`config.mk`:
```
export PLATFORM = asap7
export DESIGN_NAME = serial_rx_fifo
export DESIGN_NICKNAME = d
export VERILOG_FILES = /design/src/rtl/serial_rx_pkg.sv /design/src/rtl/rx_word_queue.sv /design/src/rtl/serial_rx_fifo.sv
export SDC_FILE = /design/constraint.sdc
export NUM_CORES = 1
export LEC_CHECK = 0
export BUFFER_PORTS_ARGS = -buffer_cell BUFx2_ASAP7_75t_R
export CORE_AREA = 1 1 13.2 13.4
export CORNER = TC
export CTS_CLUSTER_DIAMETER = 30
export DETAILED_ROUTE_END_ITERATION = 10
export DIE_AREA = 0 0 14.2 14.4
export PLACE_DENSITY = 0.7
export SLEW_MARGIN = 5
export SYNTH_ARGS = -nofsm -noshare
export SYNTH_HDL_FRONTEND = slang
export SYNTH_SLANG_ARGS = --single-unit
```
`constraint.sdc`:
```
# times in ps, capacitances in fF
create_clock -name clock1M -period 440 [get_ports clock1M]
set_input_delay 88 -clock clock1M [delete_from_list [all_inputs] [get_ports clock1M]]
set_output_delay 88 -clock clock1M [all_outputs]
set_load 10 [all_outputs]
```
`src/rtl/serial_rx_pkg.sv`:
```
// -----------------------------------------------------------------------------
// serial_rx_pkg
// Shared types and helpers for the serial receive path:
//   rx_state_t  - receiver FSM encoding (SHIFT collecting bits, HOLD word ready)
//   len_width() - width of a fill counter able to hold 0..depth inclusive
// -----------------------------------------------------------------------------
package serial_rx_pkg;

    typedef enum logic [0:0] {
        SHIFT = 1'b0,
        HOLD  = 1'b1
    } rx_state_t;

    function automatic int len_width(input int depth);
        return $clog2(depth + 1);
    endfunction

endpackage

```
`src/rtl/rx_word_queue.sv`:
```
// -----------------------------------------------------------------------------
// rx_word_queue
// Circular word buffer with a registered read port.
//   clk, rst_n  - clock, asynchronous active-low reset
//   push_i      - write wdata_i at the tail (caller guarantees space or a
//                 same-cycle pop)
//   pop_i       - remove the head word into rdata_o (caller guarantees non-empty)
//   flush_i     - synchronous clear of pointers and fill level, wins over all
//   wdata_i     - word to push
//   rdata_o     - last popped word, held between pops
//   len_o       - words currently stored
//   full_o      - len_o == DEPTH
//   empty_o     - len_o == 0
// -----------------------------------------------------------------------------
module rx_word_queue
    import serial_rx_pkg::*;
#(
    parameter int  DATA_W = 8,
    parameter int  DEPTH  = 8,
    localparam int LEN_W  = len_width(DEPTH),
    localparam int PTR_W  = $clog2(DEPTH)
) (
    input  logic              clk,
    input  logic              rst_n,
    input  logic              push_i,
    input  logic              pop_i,
    input  logic              flush_i,
    input  logic [DATA_W-1:0] wdata_i,
    output logic [DATA_W-1:0] rdata_o,
    output logic [LEN_W-1:0]  len_o,
    output logic              full_o,
    output logic              empty_o
);

    logic [DATA_W-1:0] mem_q [DEPTH];
    logic [PTR_W-1:0]  wptr_q, wptr_d;
    logic [PTR_W-1:0]  rptr_q, rptr_d;
    logic [LEN_W-1:0]  len_q, len_d;
    logic [DATA_W-1:0] rdata_q, rdata_d;
    logic              push_s;
    logic              pop_s;

    // Qualify requests and compute next pointer, level and read-data state.
    always_comb begin
        push_s  = push_i & ~flush_i;
        pop_s   = pop_i & ~flush_i;
        wptr_d  = wptr_q;
        rptr_d  = rptr_q;
        len_d   = len_q;
        rdata_d = rdata_q;
        if (flush_i) begin
            wptr_d = {PTR_W{1'b0}};
            rptr_d = {PTR_W{1'b0}};
            len_d  = {LEN_W{1'b0}};
        end else begin
            // DEPTH is a power of two, so pointer overflow is the wrap.
            if (push_s) begin
                wptr_d = wptr_q + PTR_W'(1);
            end else begin
                wptr_d = wptr_q;
            end
            if (pop_s) begin
                rptr_d  = rptr_q + PTR_W'(1);
                rdata_d = mem_q[rptr_q];
            end else begin
                rptr_d  = rptr_q;
            end
            case ({push_s, pop_s})
                2'b10:   len_d = len_q + LEN_W'(1);
                2'b01:   len_d = len_q - LEN_W'(1);
                default: len_d = len_q;
            endcase
        end
    end

    // Pointer, level and read-data registers.
    always_ff @(posedge clk or negedge rst_n) begin
        if (!rst_n) begin
            wptr_q  <= {PTR_W{1'b0}};
            rptr_q  <= {PTR_W{1'b0}};
            len_q   <= {LEN_W{1'b0}};
            rdata_q <= {DATA_W{1'b0}};
        end else begin
            wptr_q  <= wptr_d;
            rptr_q  <= rptr_d;
            len_q   <= len_d;
            rdata_q <= rdata_d;
        end
    end

    // Storage array; a push at full with a same-edge pop reads the old head.
    always_ff @(posedge clk or negedge rst_n) begin
        if (!rst_n) begin
            for (int i = 0; i < DEPTH; i++) begin
                mem_q[i] <= {DATA_W{1'b0}};
            end
        end else if (push_s) begin
            mem_q[wptr_q] <= wdata_i;
        end
    end

    assign rdata_o = rdata_q;
    assign len_o   = len_q;
    assign full_o  = (len_q == LEN_W'(DEPTH));
    assign empty_o = (len_q == {LEN_W{1'b0}});

endmodule

```
`src/rtl/serial_rx_fifo.sv`:
```
// -----------------------------------------------------------------------------
// serial_rx_fifo
// Serial-to-parallel receiver feeding a word queue, single clock.
//   clock1M    - clock, rising edge
//   reset      - asynchronous active-low reset
//   data_in    - serial bit, taken when write_in=1 and status_out=0
//   write_in   - bit strobe
//   status_out - 1 while a complete word waits for queue space
//   dequeue_in - pop request, ignored when empty
//   flush_in   - synchronous clear of receiver and queue
//   data_out   - last popped word
//   data_valid - one-cycle pulse when data_out updates
//   len_out    - words queued; full / empty decoded from it
// -----------------------------------------------------------------------------
module serial_rx_fifo
    import serial_rx_pkg::*;
#(
    parameter int  DATA_W    = 8,
    parameter int  DEPTH     = 8,
    parameter int  MSB_FIRST = 1,
    localparam int LEN_W     = len_width(DEPTH)
) (
    input  logic              clock1M,
    input  logic              reset,
    input  logic              data_in,
    input  logic              write_in,
    output logic              status_out,
    input  logic              dequeue_in,
    input  logic              flush_in,
    output logic [DATA_W-1:0] data_out,
    output logic              data_valid,
    output logic [LEN_W-1:0]  len_out,
    output logic              full,
    output logic              empty
);

    localparam int CNT_W = $clog2(DATA_W);
    localparam logic [CNT_W-1:0] LAST_BIT = CNT_W'(DATA_W - 1);

    rx_state_t         state_q, state_d;
    logic [CNT_W-1:0]  count_q, count_d;
    logic [DATA_W-1:0] shift_q, shift_d;
    logic              valid_q, valid_d;
    logic              push_s;
    logic              pop_s;
    logic              full_s;
    logic              empty_s;

    // Pop is qualified here so the HOLD state can see a same-edge pop at full.
    assign pop_s = dequeue_in & ~empty_s & ~flush_in;

    // Receiver next-state: bit collection, hand-off to the queue, flush.
    always_comb begin
        state_d = state_q;
        count_d = count_q;
        shift_d = shift_q;
        push_s  = 1'b0;
        valid_d = pop_s;
        if (flush_in) begin
            state_d = SHIFT;
            count_d = {CNT_W{1'b0}};
        end else begin
            case (state_q)
                SHIFT: begin
                    if (write_in) begin
                        if (MSB_FIRST != 0) begin
                            shift_d = {shift_q[DATA_W-2:0], data_in};
                        end else begin
                            shift_d = {data_in, shift_q[DATA_W-1:1]};
                        end
                        if (count_q == LAST_BIT) begin
                            state_d = HOLD;
                            count_d = {CNT_W{1'b0}};
                        end else begin
                            count_d = count_q + CNT_W'(1);
                        end
                    end else begin
                        state_d = SHIFT;
                    end
                end
                HOLD: begin
                    if (!full_s || pop_s) begin
                        push_s  = 1'b1;
                        state_d = SHIFT;
                    end else begin
                        state_d = HOLD;
                    end
                end
                default: begin
                    state_d = SHIFT;
                    count_d = {CNT_W{1'b0}};
                end
            endcase
        end
    end

    // Receiver state, bit counter, shift register and valid pulse.
    always_ff @(posedge clock1M or negedge reset) begin
        if (!reset) begin
            state_q <= SHIFT;
            count_q <= {CNT_W{1'b0}};
            shift_q <= {DATA_W{1'b0}};
            valid_q <= 1'b0;
        end else begin
            state_q <= state_d;
            count_q <= count_d;
            shift_q <= shift_d;
            valid_q <= valid_d;
        end
    end

    rx_word_queue #(
        .DATA_W (DATA_W),
        .DEPTH  (DEPTH)
    ) u_queue (
        .clk     (clock1M),
        .rst_n   (reset),
        .push_i  (push_s),
        .pop_i   (pop_s),
        .flush_i (flush_in),
        .wdata_i (shift_q),
        .rdata_o (data_out),
        .len_o   (len_out),
        .full_o  (full_s),
        .empty_o (empty_s)
    );

    assign status_out = (state_q == HOLD);
    assign data_valid = valid_q;
    assign full       = full_s;
    assign empty      = empty_s;

endmodule

```
# After elaboration in Yosys (flattened, before gate mapping)
# Index checks and enable logic that the tools add are counted.
# Widths: inputs -> output; s select.
# classes
mux,24
n_mul,0
shift,0
n_reduce_logical,11
add_sub_neg,5
div_mod_pow,0
n_eq_ne,5
magnitude_cmp,3
bitwise,9
# ops
op,count
$bwmux 64,1
$bmux 8 s3,1
$demux 8 s3,1
$mux 3,8
$mux 8,3
$add 3x1->3 const B,3
$ge 4x4->1 const B,2
$not 3->4,2
$pmux 4 s2,1
$mux 1,7
$reduce_bool 2->1,3
$add 4x1->4 const B,1
$and 1x1->1,4
$eq 4x4->1 const B,1
$logic_not 4->1,1
$lt 4x1->1 const B,1
$mux 4,1
$reduce_and 2->1,2
$sub 4x1->4 const B,1
$eq 3x3->1 const B,1
$not 1->1,3
$reduce_and 3->1,1
$reduce_bool 3->1,1
$eq 2x1->1 const B,1
other kinds (6),6
# word_totals
register_bits,95
latch_bits,0
ramBits,0
out_inout_bits,16
wordCells,73
memories,0
romBits,0

# Depth between registers and ports, before layout
# Gate-level depths: netlist of run 1.
# depth
ltp_word,12
ltp_mapped,9

# Cells and area by module
# Synthesis of run 1 repeated with hierarchy kept, for this count alone.
# unflattened
hier_cells,432
area_unflattened_um2,70.334
# modules_own_cells
module,cells_per_inst,area_per_inst_um2,seq_area_each_um2,instances
rx_word_queue,370,61.251,31.085,1
serial_rx_fifo,62,9.083,4.928,1

# Worst setup path before layout of run 1
# OpenSTA, ideal clock, no wires.
# synth_path
kind,register to register
startpoint,reg u_queue.len_q[3] (netlist: u_queue.len_o[3])
endpoint,reg u_queue.len_q[2] (netlist: u_queue.len_o[2])
arrival_ps,318.6
synth_period_minus_slack_ps,339.1
path_buffers,1
setup_slack_ps,100.9
required_ps,419.5
setup_ps,20.5
stages_incl_launch_ff,9
path_cell_list,DFFASRHQNx1 -> AND4x2 -> BUFx6f -> OR4x1 -> INVx1 -> FAx1 -> XOR2x1 -> AND4x1 -> AO21x1
# synth_between
elab_chain_cells,12
elab_cells_between_ends,17
# synth_rtl
item,line_no,rtl
from (decl),rx_word_queue.sv:38,"logic [LEN_W-1:0] len_q, len_d;"
from (signal assigned),rx_word_queue.sv:81,len_q <= {LEN_W{1'b0}};
from (signal assigned),rx_word_queue.sv:86,len_q <= len_d;
$logic_not 4->1 (*),rx_word_queue.sv:105,assign empty_o = (len_q == {LEN_W{1'b0}});
via empty,serial_rx_fifo.sv:34,output logic empty
$not 1->1 (*),serial_rx_fifo.sv:50,assign pop_s = dequeue_in & ~empty_s & ~flush_in;
$and 1x1->1 (*) (2 in a row),serial_rx_fifo.sv:50,
$logic_or 1x1->1,serial_rx_fifo.sv:82,if (!full_s || pop_s) begin
$mux 1,serial_rx_fifo.sv:82,
$mux 1,serial_rx_fifo.sv:63,case (state_q)
$mux 1,serial_rx_fifo.sv:59,if (flush_in) begin
$and 1x1->1,rx_word_queue.sv:45,push_s = push_i & ~flush_i;
$eq 2x1->1 / $eq 2x2->1 (equally long branches),rx_word_queue.sv:68,"case ({push_s, pop_s})"
$pmux 4 s2,rx_word_queue.sv:68,
$mux 4,rx_word_queue.sv:51,if (flush_i) begin
# Mark *: on every way through the listed nets, which the timed path passes. The rest lies on a longest branch.
# A chain may end at the register's enable or synchronous reset.

# Worst setup path in the final report of run 1
# layout_path
startpoint,reg u_queue.len_q[3] (netlist: u_queue.len_o[3])
endpoint,out empty
# layout_between
elab_chain_cells,1
# layout_rtl
item,line_no
$logic_not 4->1,rx_word_queue.sv:105
to (decl),serial_rx_fifo.sv:34
# No other way between the ends.

==> metrics, run 1 <==
Post-Syn Area 75.5 um^2; gr busiest metal M2; Max IR drop VDD 0.00208 V; TritonCTS clock tree built; Seq/Total Area, Yosys 47.7%; Critical Path AT 273 ps; total CTS buffers 9; Yosys top cell area share 47.7%; Cell Int Power 0.368 mW; Slew HR 26.6%; DRC 0; CORE AREA 148 um^2; first-pass GRT wire length 2140 um; Clock Skew 4.00 ps; vias 4772; Final Max Tran Viols 0; n_diodes 0; Die Wd 14.2 um; sw frac 41.4%; dpl hpwl 907 um; share of layout cells above drive strength 1 27.6%; DIE AREA 204 um^2; critical path class reg -> out; gr ovfl total 0; vias per cell 6.75; Die Ht 14.4 um; Fin Setup TNS 0 ps; Post-CTS Resized 0; Initial Utilization 51.1%; Yosys warning count 1; clk root buf BUFx4; largest net degree at the start of global routing 96; Pre-Repair DR Iteration Count 4; setup bufs post-CTS 0; Peak Freq 2770 MHz; FFs w/ async S/R, synth 100%; status finished, final reports clean; Area contributors post-synth DFFASRHQNx1, NAND2x1, OA21x2; Yosys reg bits 95; vias in the first global route 4215; Most used DFF post-synth DFFASRHQNx1; drt first-iter violations 132; leakage power 60.9 nW; Pwr per Cell Area 7660 mW/mm^2; combinational cell fraction of total power 36.5%; sequential power share 37.4%; Ports 22; M3 GRT Util 15.5%; I/O Buffers 21; row cnt 45; fin cells 707; H-tree levels 3; routed len/inst 1.87 um; M4 usage 2.12%; total clock sinks 95; clock share of power 26.1%; NetSw 0.261 mW; Slew @ Worst Pin 235 ps; Yosys top cell by area DFFASRHQNx1; final hold vios 0; CP max FO 7; final WL 1320 um; commonest non-fill, non-tap cells in the layout DFFASRHQNx1, TIEHIx1, NAND2x1; Final Critical Period 361 ps; startpoint types register; Tot GR Track Use 8.35%; Area Overhead vs Synth 8.81%; M2 usage in global routing 21.4%; Placed Instances 691; # setup viols final 0; max cap viols 0; GP Congestion 0.534; CTS clk-pin slew, worst paths 27 ps; nature of the critical path endpoint output port; HP Class in -> async; fin crit share 82.1%; number of nets in the layout 619; RSZ-0062 raised after global routing no; CTS Hold Bufs 0; Netlist cell types 38; Avg Inst Size Synth 0.145 um^2; Critical Path RT 352 ps; insertion delay to the later sink of the worst-skew pair 66 ps; Longest Clk Path Bufs 2; post-route ant nets 0; Mapped Cells 520
cells in the mapped netlist, drive strengths merged, types with 4 or more instances:
cell       number
NOR2            8
OA21           54
AOI21          20
AND5            5
INV            74
AO21           14
OA211          33
OR3            23
AND3           21
OR4             4
NAND2          89
DFFASRHQN      95
AND4            6
BUF            40
AND2           18
per-layer routing:
| metal | up-vias | wire length, um |
|---|---|---|
| M3 | 241 | 638 |
| M2 | 2738 | 563 |
| M7 | - | 0 |
| M1 | 1777 | - |
| M6 | 0 | 0 |
| M5 | 0 | 21 |
| M4 | 16 | 100 |
worst paths after layout:
check,startpoint,to,slack [ps],cells past startpoint
min,reset,u_queue.len_o[0]$_DFFE_PN0P_,31,2
min reg2reg,u_queue.mem_q[59]$_DFFE_PN0P_,u_queue.mem_q[59]$_DFFE_PN0P_,58,1
max,u_queue.len_o[3]$_DFFE_PN0P_,empty,79,2
max reg2reg,u_queue.len_o[3]$_DFFE_PN0P_,u_queue.len_o[2]$_DFFE_PN0P_,102,7
max in group asynchronous,reset,u_queue.mem_q[12]$_DFFE_PN0P_,331,2
min in group clock1M,data_in,shift_q[0]$_DFFE_PN0P_,40,2
cell families after synthesis:
kind of cell               Yosys count  share of synthesized area (%)
adders and majority gates            1                          0.271
xor gates and xnor gates             5                           1.08
DFF                                 95                           47.7
and+or+nand+nor                    178                           22.6
buffers and inverters              114                           10.2
AOI/OAI and AO/OA                  126                           18.1
other                                1                         0.0580
registers in the layout, summed over array words and instances, names as in the netlist:
register and cells:
count_q 3, data_valid 1, u_queue.mem_q 64, u_queue.len_o 4, u_queue.rptr_q 3, shift_q 8
u_queue.rdata_o 8, u_queue.wptr_q 3, status_out 1
worst max-delay path: stages, from the launching register on:
cell and delay [ps]:
DFFASRHQNx1 101, AND4x2 62, BUFx2 43
layout make-up:
class                   count  area [um^2]
repair buffers             27         2.19
fillers                   776         65.5
multi-input cells         310         31.7
tie cells                  95         4.16
flip-flops and latches     95         36.0
clock buffers              15         1.92
well taps                  90         2.62
inverters                  74         3.40
clock inverters             1       0.0729
power by group through the flow:
stage | sequential, mW | combinational, mW | clock [mW]
final | 0.235 | 0.229 | 0.164
after global routing | 0.237 | 0.239 | 0.174
after CTS | 0.236 | 0.230 | 0.166
after detailed placement | 0.242 | 0.229 | 0
after global placement | 0.241 | 0.228 | 0
after floorplan | 0.219 | 0.223 | 0
metrics by stage:
stage / worst slack, ps / hold slack, ps / utilization, % / cell area, um^2 / total power [mW]
final: 78.9 / 30.8 / 55.6 / 82.1 / 0.629
after global routing: 69.3 / 32.9 / 55.6 / 82.1 / 0.651
after CTS: 78.0 / 37.9 / 55.6 / 82.1 / 0.631
after global placement: 102 / 58.8 / 54.3 / 80.1 / 0.469
after detailed placement: 99.2 / 59.4 / 54.3 / 80.1 / 0.471
after floorplan: 101 / 56.9 / - / 79.6 / 0.442
Power figures use the tool's default switching activity.
==> run 2: changes to the inputs <==
PLACE_DENSITY = 0.73   (was 0.7)
clock period = 310 ps   (was 440 ps; I/O delays follow)
==> run 2 against run 1 <==
Net effect: clock skew increased by 0.42 ps; register-to-register slack lost 90 ps; via count unchanged.
==> metrics, run 2 (synthesis results as in run 1) <==
vias per cell 6.64 (was 6.75); insertion delay to the later sink of the worst-skew pair 65 ps (was 66 ps); GP Congestion 0.533 (was 0.534); Crit. Startpoint u_queue.len_o[1]$_DFFE_PN0P_ (was u_queue.len_o[3]$_DFFE_PN0P_); Area Overhead vs Synth 10.5% (was 8.81%); Largest Register u_queue.mem_q (unchanged); Power Total 0.885 mW (was 0.629 mW); final hold vios 0 (unchanged); Slew @ Worst Pin 135 ps (was 235 ps); TritonCTS clock tree built (unchanged); CTS clk-pin slew, worst paths 26 ps (was 27 ps); WL M4 123 um (was 100 um); gr ovfl total 0 (unchanged); M3 WL 690 um (was 638 um); Final Critical Period 299 ps; # setup viols final 0 (unchanged); Critical Path AT 346 ps (was 273 ps); Critical Path RT 358 ps (was 352 ps); CTS Hold Bufs 0 (unchanged); HP Class in -> async (unchanged); vias in the first global route 4410 (was 4215); Pwr per Cell Area 10600 mW/mm^2 (was 7660 mW/mm^2); nature of the critical path endpoint register (was output port); RSZ-0062 raised after global routing no (unchanged); routed len/inst 1.89 um (was 1.87 um); WL M2 526 um (was 563 um); Die Ht 14.4 um (unchanged); I/O Buffers 21 (unchanged); leakage power 63.8 nW (was 60.9 nW); largest net degree at the start of global routing 66 (was 96); CP max FO 16 (was 7); Longest Clk Path Bufs 2 (unchanged); final worst slack 11.4 ps (was 78.9 ps); Max IR drop VDD 0.00266 V (was 0.00208 V); Pre-Repair DR Iteration Count 4 (unchanged); drt first-iter violations 132 (unchanged); first-pass GRT wire length 2210 um (was 2140 um); status finished, final reports clean (unchanged); row cnt 45 (unchanged); CORE AREA 148 um^2 (unchanged); critical path class reg -> reg (was reg -> out); commonest non-fill, non-tap cells in the layout DFFASRHQNx1, TIEHIx1, NAND2x1 (unchanged); DRC 0 (unchanged); max reg flops 64 (unchanged); Clock Skew 4.42 ps (was 4.00 ps); Final Max Tran Viols 0 (unchanged); Reg area 36.0 um^2 (unchanged); total CTS buffers 9 (unchanged); Critical R2R Launch u_queue.len_o[1]$_DFFE_PN0P_ (was u_queue.len_o[3]$_DFFE_PN0P_); Tot GR Track Use 8.55% (was 8.35%); startpoint types register (unchanged); fillers 765 (was 776); number of nets in the layout 633 (was 619); R2R setup slack 11 ps (was 102 ps); Slew HR 57.8% (was 26.6%); dpl hpwl 948 um (was 907 um); post-route ant nets 0 (unchanged); area of the multi-input gates 31.7 um^2 (unchanged); n_diodes 0 (unchanged); fin crit share 96.3%; total clock sinks 95 (unchanged); max cap viols 0 (unchanged); final WL 1360 um (was 1320 um); Ports 22 (unchanged); clk root buf BUFx4 (unchanged); Die Wd 14.2 um (unchanged); Peak Freq 3350 MHz; post-place setup slack 6.18 ps (was 99.2 ps); share of layout cells above drive strength 1 28.9% (was 27.6%); DIE AREA 204 um^2 (unchanged); H-tree levels 3 (unchanged); vias 4772 (unchanged); Initial Utilization 51.1% (unchanged)
[run 2: cell count changes in the layout (fill, tap and decap cells not counted), sizes merged]
cell / previous run / this run
BUF: 42 / 55
INV: 75 / 74
[run 2: cell type report]
| cell class | instances | share of cell area [%] |
|---|---|---|
| clock buffer | 14 | 1.94 |
| inverter | 74 | 4.07 |
| multi-input combinational | 310 | 38.0 |
| sequential | 95 | 43.2 |
| tap | 90 | 3.15 |
| tie | 95 | 4.98 |
| timing repair buffer | 41 | 4.62 |
[run 2: stage by stage]
stage          area, um^2  util [%]  hold slack, ps  setup TNS [ps]  instances
2_1_floorplan        79.6         -            40.8           -36.3        614
3_3_place_gp         81.4      55.2            58.4               0        702
3_5_place_dp         81.4      55.2            59.0               0        702
4_1_cts              83.3      56.4            12.8               0        718
5_1_grt              83.4      56.5            10.4               0        719
6_report             83.4      56.5            11.6               0        719
[run 2: per-layer routing]
metal  share of wire, %  GRT usage [%]
M2                   39           20.9
M3                   51           16.9
M4                  9.0           1.92
M5                  1.5           2.20
M6                    0              0
M7                    0              0
[run 2: worst paths after layout]
path	end	depth (start not counted)
setup reg to reg	u_queue.mem_q[20]$_DFFE_PN0P_	5
hold reg to reg	u_queue.mem_q[57]$_DFFE_PN0P_	1
max in group asynchronous	u_queue.mem_q[17]$_DFFE_PN0P_	2
min in group clock1M	shift_q[0]$_DFFE_PN0P_	2
hold / removal	u_queue.len_o[0]$_DFFE_PN0P_	1
setup / recovery	u_queue.mem_q[20]$_DFFE_PN0P_	5
[run 2: what timing repair did]
item                       CTS  global route
gates resized for setup      3             1
setup buffers                2             1
pin swaps                    0             0
gates cloned                 0             0
setup endpoints to repair    3             4
[run 2: critical path, cell delays in order, from the launching register on]
cell and delay (ps):
DFFASRHQNx1 74, BUFx3 30, NAND3x2 18, AO211x2 40, AND5x2 73, OA21x2 36
[run 2: power breakdown]
group          internal, mW  total [mW]  switching, mW  leakage, nW
clock network        0.0937       0.205          0.111         2.00
registers             0.289       0.327         0.0386         15.2
logic                 0.135       0.353          0.218         46.6
total                 0.518       0.885          0.367         63.8
==> run 3: changes to the inputs <==
CORE_AREA = 3 3 15.2 15.4   (was 1 1 13.2 13.4)
DIE_AREA = 0 0 18.2 18.4   (was 0 0 14.2 14.4)
==> run 3 against run 2 <==
Net effect: clock power up 5%; sequential cell count unchanged; register-to-register slack worse by 3 ps; first-iteration DRC count up 1.5%; cell count up 0.56%; sequential share of layout area about the same; highest routed layer unchanged.
==> metrics, run 3 (synthesis results as in run 1) <==
RSZ-0062 raised after global routing no (unchanged); GP Congestion 0.538 (was 0.533); drt first-iter violations 134 (was 132); crit path cell chain BUFx3 -> NAND3x2 -> AO211x2 -> AND5x2 -> OA21x2 (unchanged); sw frac 42.3% (was 41.5%); CTS Hold Bufs 0 (unchanged); Ports 22 (unchanged); routed len/inst 1.94 um (was 1.89 um); Tot GR Track Use 5.13% (was 8.55%); total CTS buffers 9 (unchanged); utilization after layout 56.5% (about the same); clk root buf BUFx4 (unchanged); I/O Buffers 21 (unchanged); gr ovfl total 0 (unchanged); NetSw 0.380 mW (was 0.367 mW); Longest Clk Path Bufs 2 (unchanged); Power Total 0.897 mW (was 0.885 mW); post-place setup slack 6.58 ps (was 6.18 ps); total clock sinks 95 (unchanged); number of nets in the layout 635 (was 633); Cell Int Power 0.517 mW (was 0.518 mW); critical path's slowest cell DFFASRHQNx1 (unchanged); delay-heaviest family, CP simple AND/OR/NAND/NOR gates (unchanged); n_diodes 0 (unchanged); fin crit share 97.2% (was 96.3%); vias 4838 (was 4772); row cnt 45 (unchanged); largest net degree at the start of global routing 59 (was 66); fin cells 723 (was 719); Die Ht 18.4 um (was 14.4 um); fillers 775 (was 765); first-pass GRT wire length 2240 um (was 2210 um); final worst slack 8.75 ps (was 11.4 ps); vias per cell 6.69 (was 6.64); sequential power share 36.6% (was 37.0%); Initial Utilization 51.1% (unchanged); Final Max Tran Viols 0 (unchanged); nature of the critical path endpoint register (unchanged); Pre-Repair DR Iteration Count 3 (was 4); TritonCTS clock tree built (unchanged); CP max FO 16 (unchanged); final hold vios 0 (unchanged); H-tree levels 3 (unchanged); combinational cell fraction of total power 39.4% (was 39.9%); max cap viols 0 (unchanged); Placed Instances 702 (unchanged); insertion delay to the later sink of the worst-skew pair 66 ps (was 65 ps); # setup viols final 0 (unchanged); Pwr per Cell Area 10700 mW/mm^2 (was 10600 mW/mm^2); Largest stage delay, worst path 77 ps (was 74 ps); Hold Slack 6.53 ps (was 11.6 ps); Final Critical Period 301 ps (was 299 ps); max reg flops 64 (unchanged); share of layout cells above drive strength 1 29.4% (was 28.9%); DIE AREA 335 um^2 (was 204 um^2); commonest non-fill, non-tap cells in the layout DFFASRHQNx1, TIEHIx1, NAND2x1 (unchanged); startpoint types register (unchanged); HP Class in -> async (unchanged); post-route ant nets 0 (unchanged); Die Wd 18.2 um (was 14.2 um); Max IR drop VDD 0.00283 V (was 0.00266 V); Critical Path RT 359 ps (was 358 ps); final WL 1400 um (was 1360 um); clock share of power 23.9% (was 23.2%); leakage power 63.3 nW (was 63.8 nW); dpl hpwl 987 um (was 948 um); Largest Register u_queue.mem_q (unchanged); Slew HR 58.5% (was 57.8%); CTS clk-pin slew, worst paths 28 ps (was 26 ps); DRC 0 (unchanged); status finished, final reports clean (unchanged); vias in the first global route 4376 (was 4410); Peak Freq 3320 MHz (was 3350 MHz); Critical path buffers and inverters 1 (unchanged); Slew @ Worst Pin 133 ps (was 135 ps); Clock Skew 4.53 ps (was 4.42 ps); Critical Path AT 350 ps (was 346 ps); critical path class reg -> reg (unchanged); Area Overhead vs Synth 10.6% (was 10.5%); CORE AREA 148 um^2 (unchanged)
-- run 3: area by class of cell --
cell class	instances	area, um^2	share of cell area, %
clock buffer	12	1.47	1.76
timing repair buffer	43	3.73	4.47
clock inverter	4	0.321	0.384
inverter	74	3.40	4.07
tap	90	2.62	3.15
multi-input combinational	310	31.7	38.0
sequential	95	36.0	43.2
tie	95	4.16	4.98
-- run 3: power groups by stage --
stage	combinational (mW)	clock, mW	sequential (mW)
floorplan	0.316	0	0.311
CTS	0.354	0.217	0.329
global route	0.371	0.228	0.331
finish	0.354	0.215	0.329
global placement	0.334	0	0.340
detailed placement	0.338	0	0.342
-- run 3: metrics by stage --
stage	instance area (um^2)	setup TNS (ps)
2_1_floorplan	79.6	-36.3
3_3_place_gp	81.1	0
3_5_place_dp	81.1	0
4_1_cts	83.4	0
5_1_grt	83.4	0
6_report	83.4	0
-- run 3: worst paths after layout --
kind	startpoint	endpoint	slack, ps	depth (start not counted)
worst max-delay path	u_queue.len_o[0]$_DFFE_PN0P_	u_queue.mem_q[8]$_DFFE_PN0P_	9	5
worst min-delay path	reset	u_queue.mem_q[4]$_DFFE_PN0P_	7	2
worst max register to register	u_queue.len_o[0]$_DFFE_PN0P_	u_queue.mem_q[8]$_DFFE_PN0P_	9	5
worst min register to register	u_queue.mem_q[59]$_DFFE_PN0P_	u_queue.mem_q[59]$_DFFE_PN0P_	58	1
max in group asynchronous	reset	u_queue.mem_q[58]$_DFFE_PN0P_	256	2
min in group clock1M	data_in	shift_q[0]$_DFFE_PN0P_	13	2
-- run 3: worst reg2reg max path, stage delays in order (launching register included) --
cell and delay (ps):
DFFASRHQNx1 77, BUFx3 31, NAND3x2 15, AO211x2 44, AND5x2 75, OA21x2 40
-- run 3: metal layers --
layer	global-route usage (%)	up-vias	wire length (um)
M6	0	0	0
M7	0	-	0
M5	1.42	0	24
M3	9.89	235	689
M1	-	1808	-
M4	1.82	16	145
M2	11.9	2779	540
-- run 3: repair_timing --
| action | CTS | global route |
|---|---|---|
| setup endpoints to repair | 3 | 4 |
| pin swaps | 0 | 2 |
| setup buffers | 5 | 0 |
| gates resized for setup | 1 | 3 |
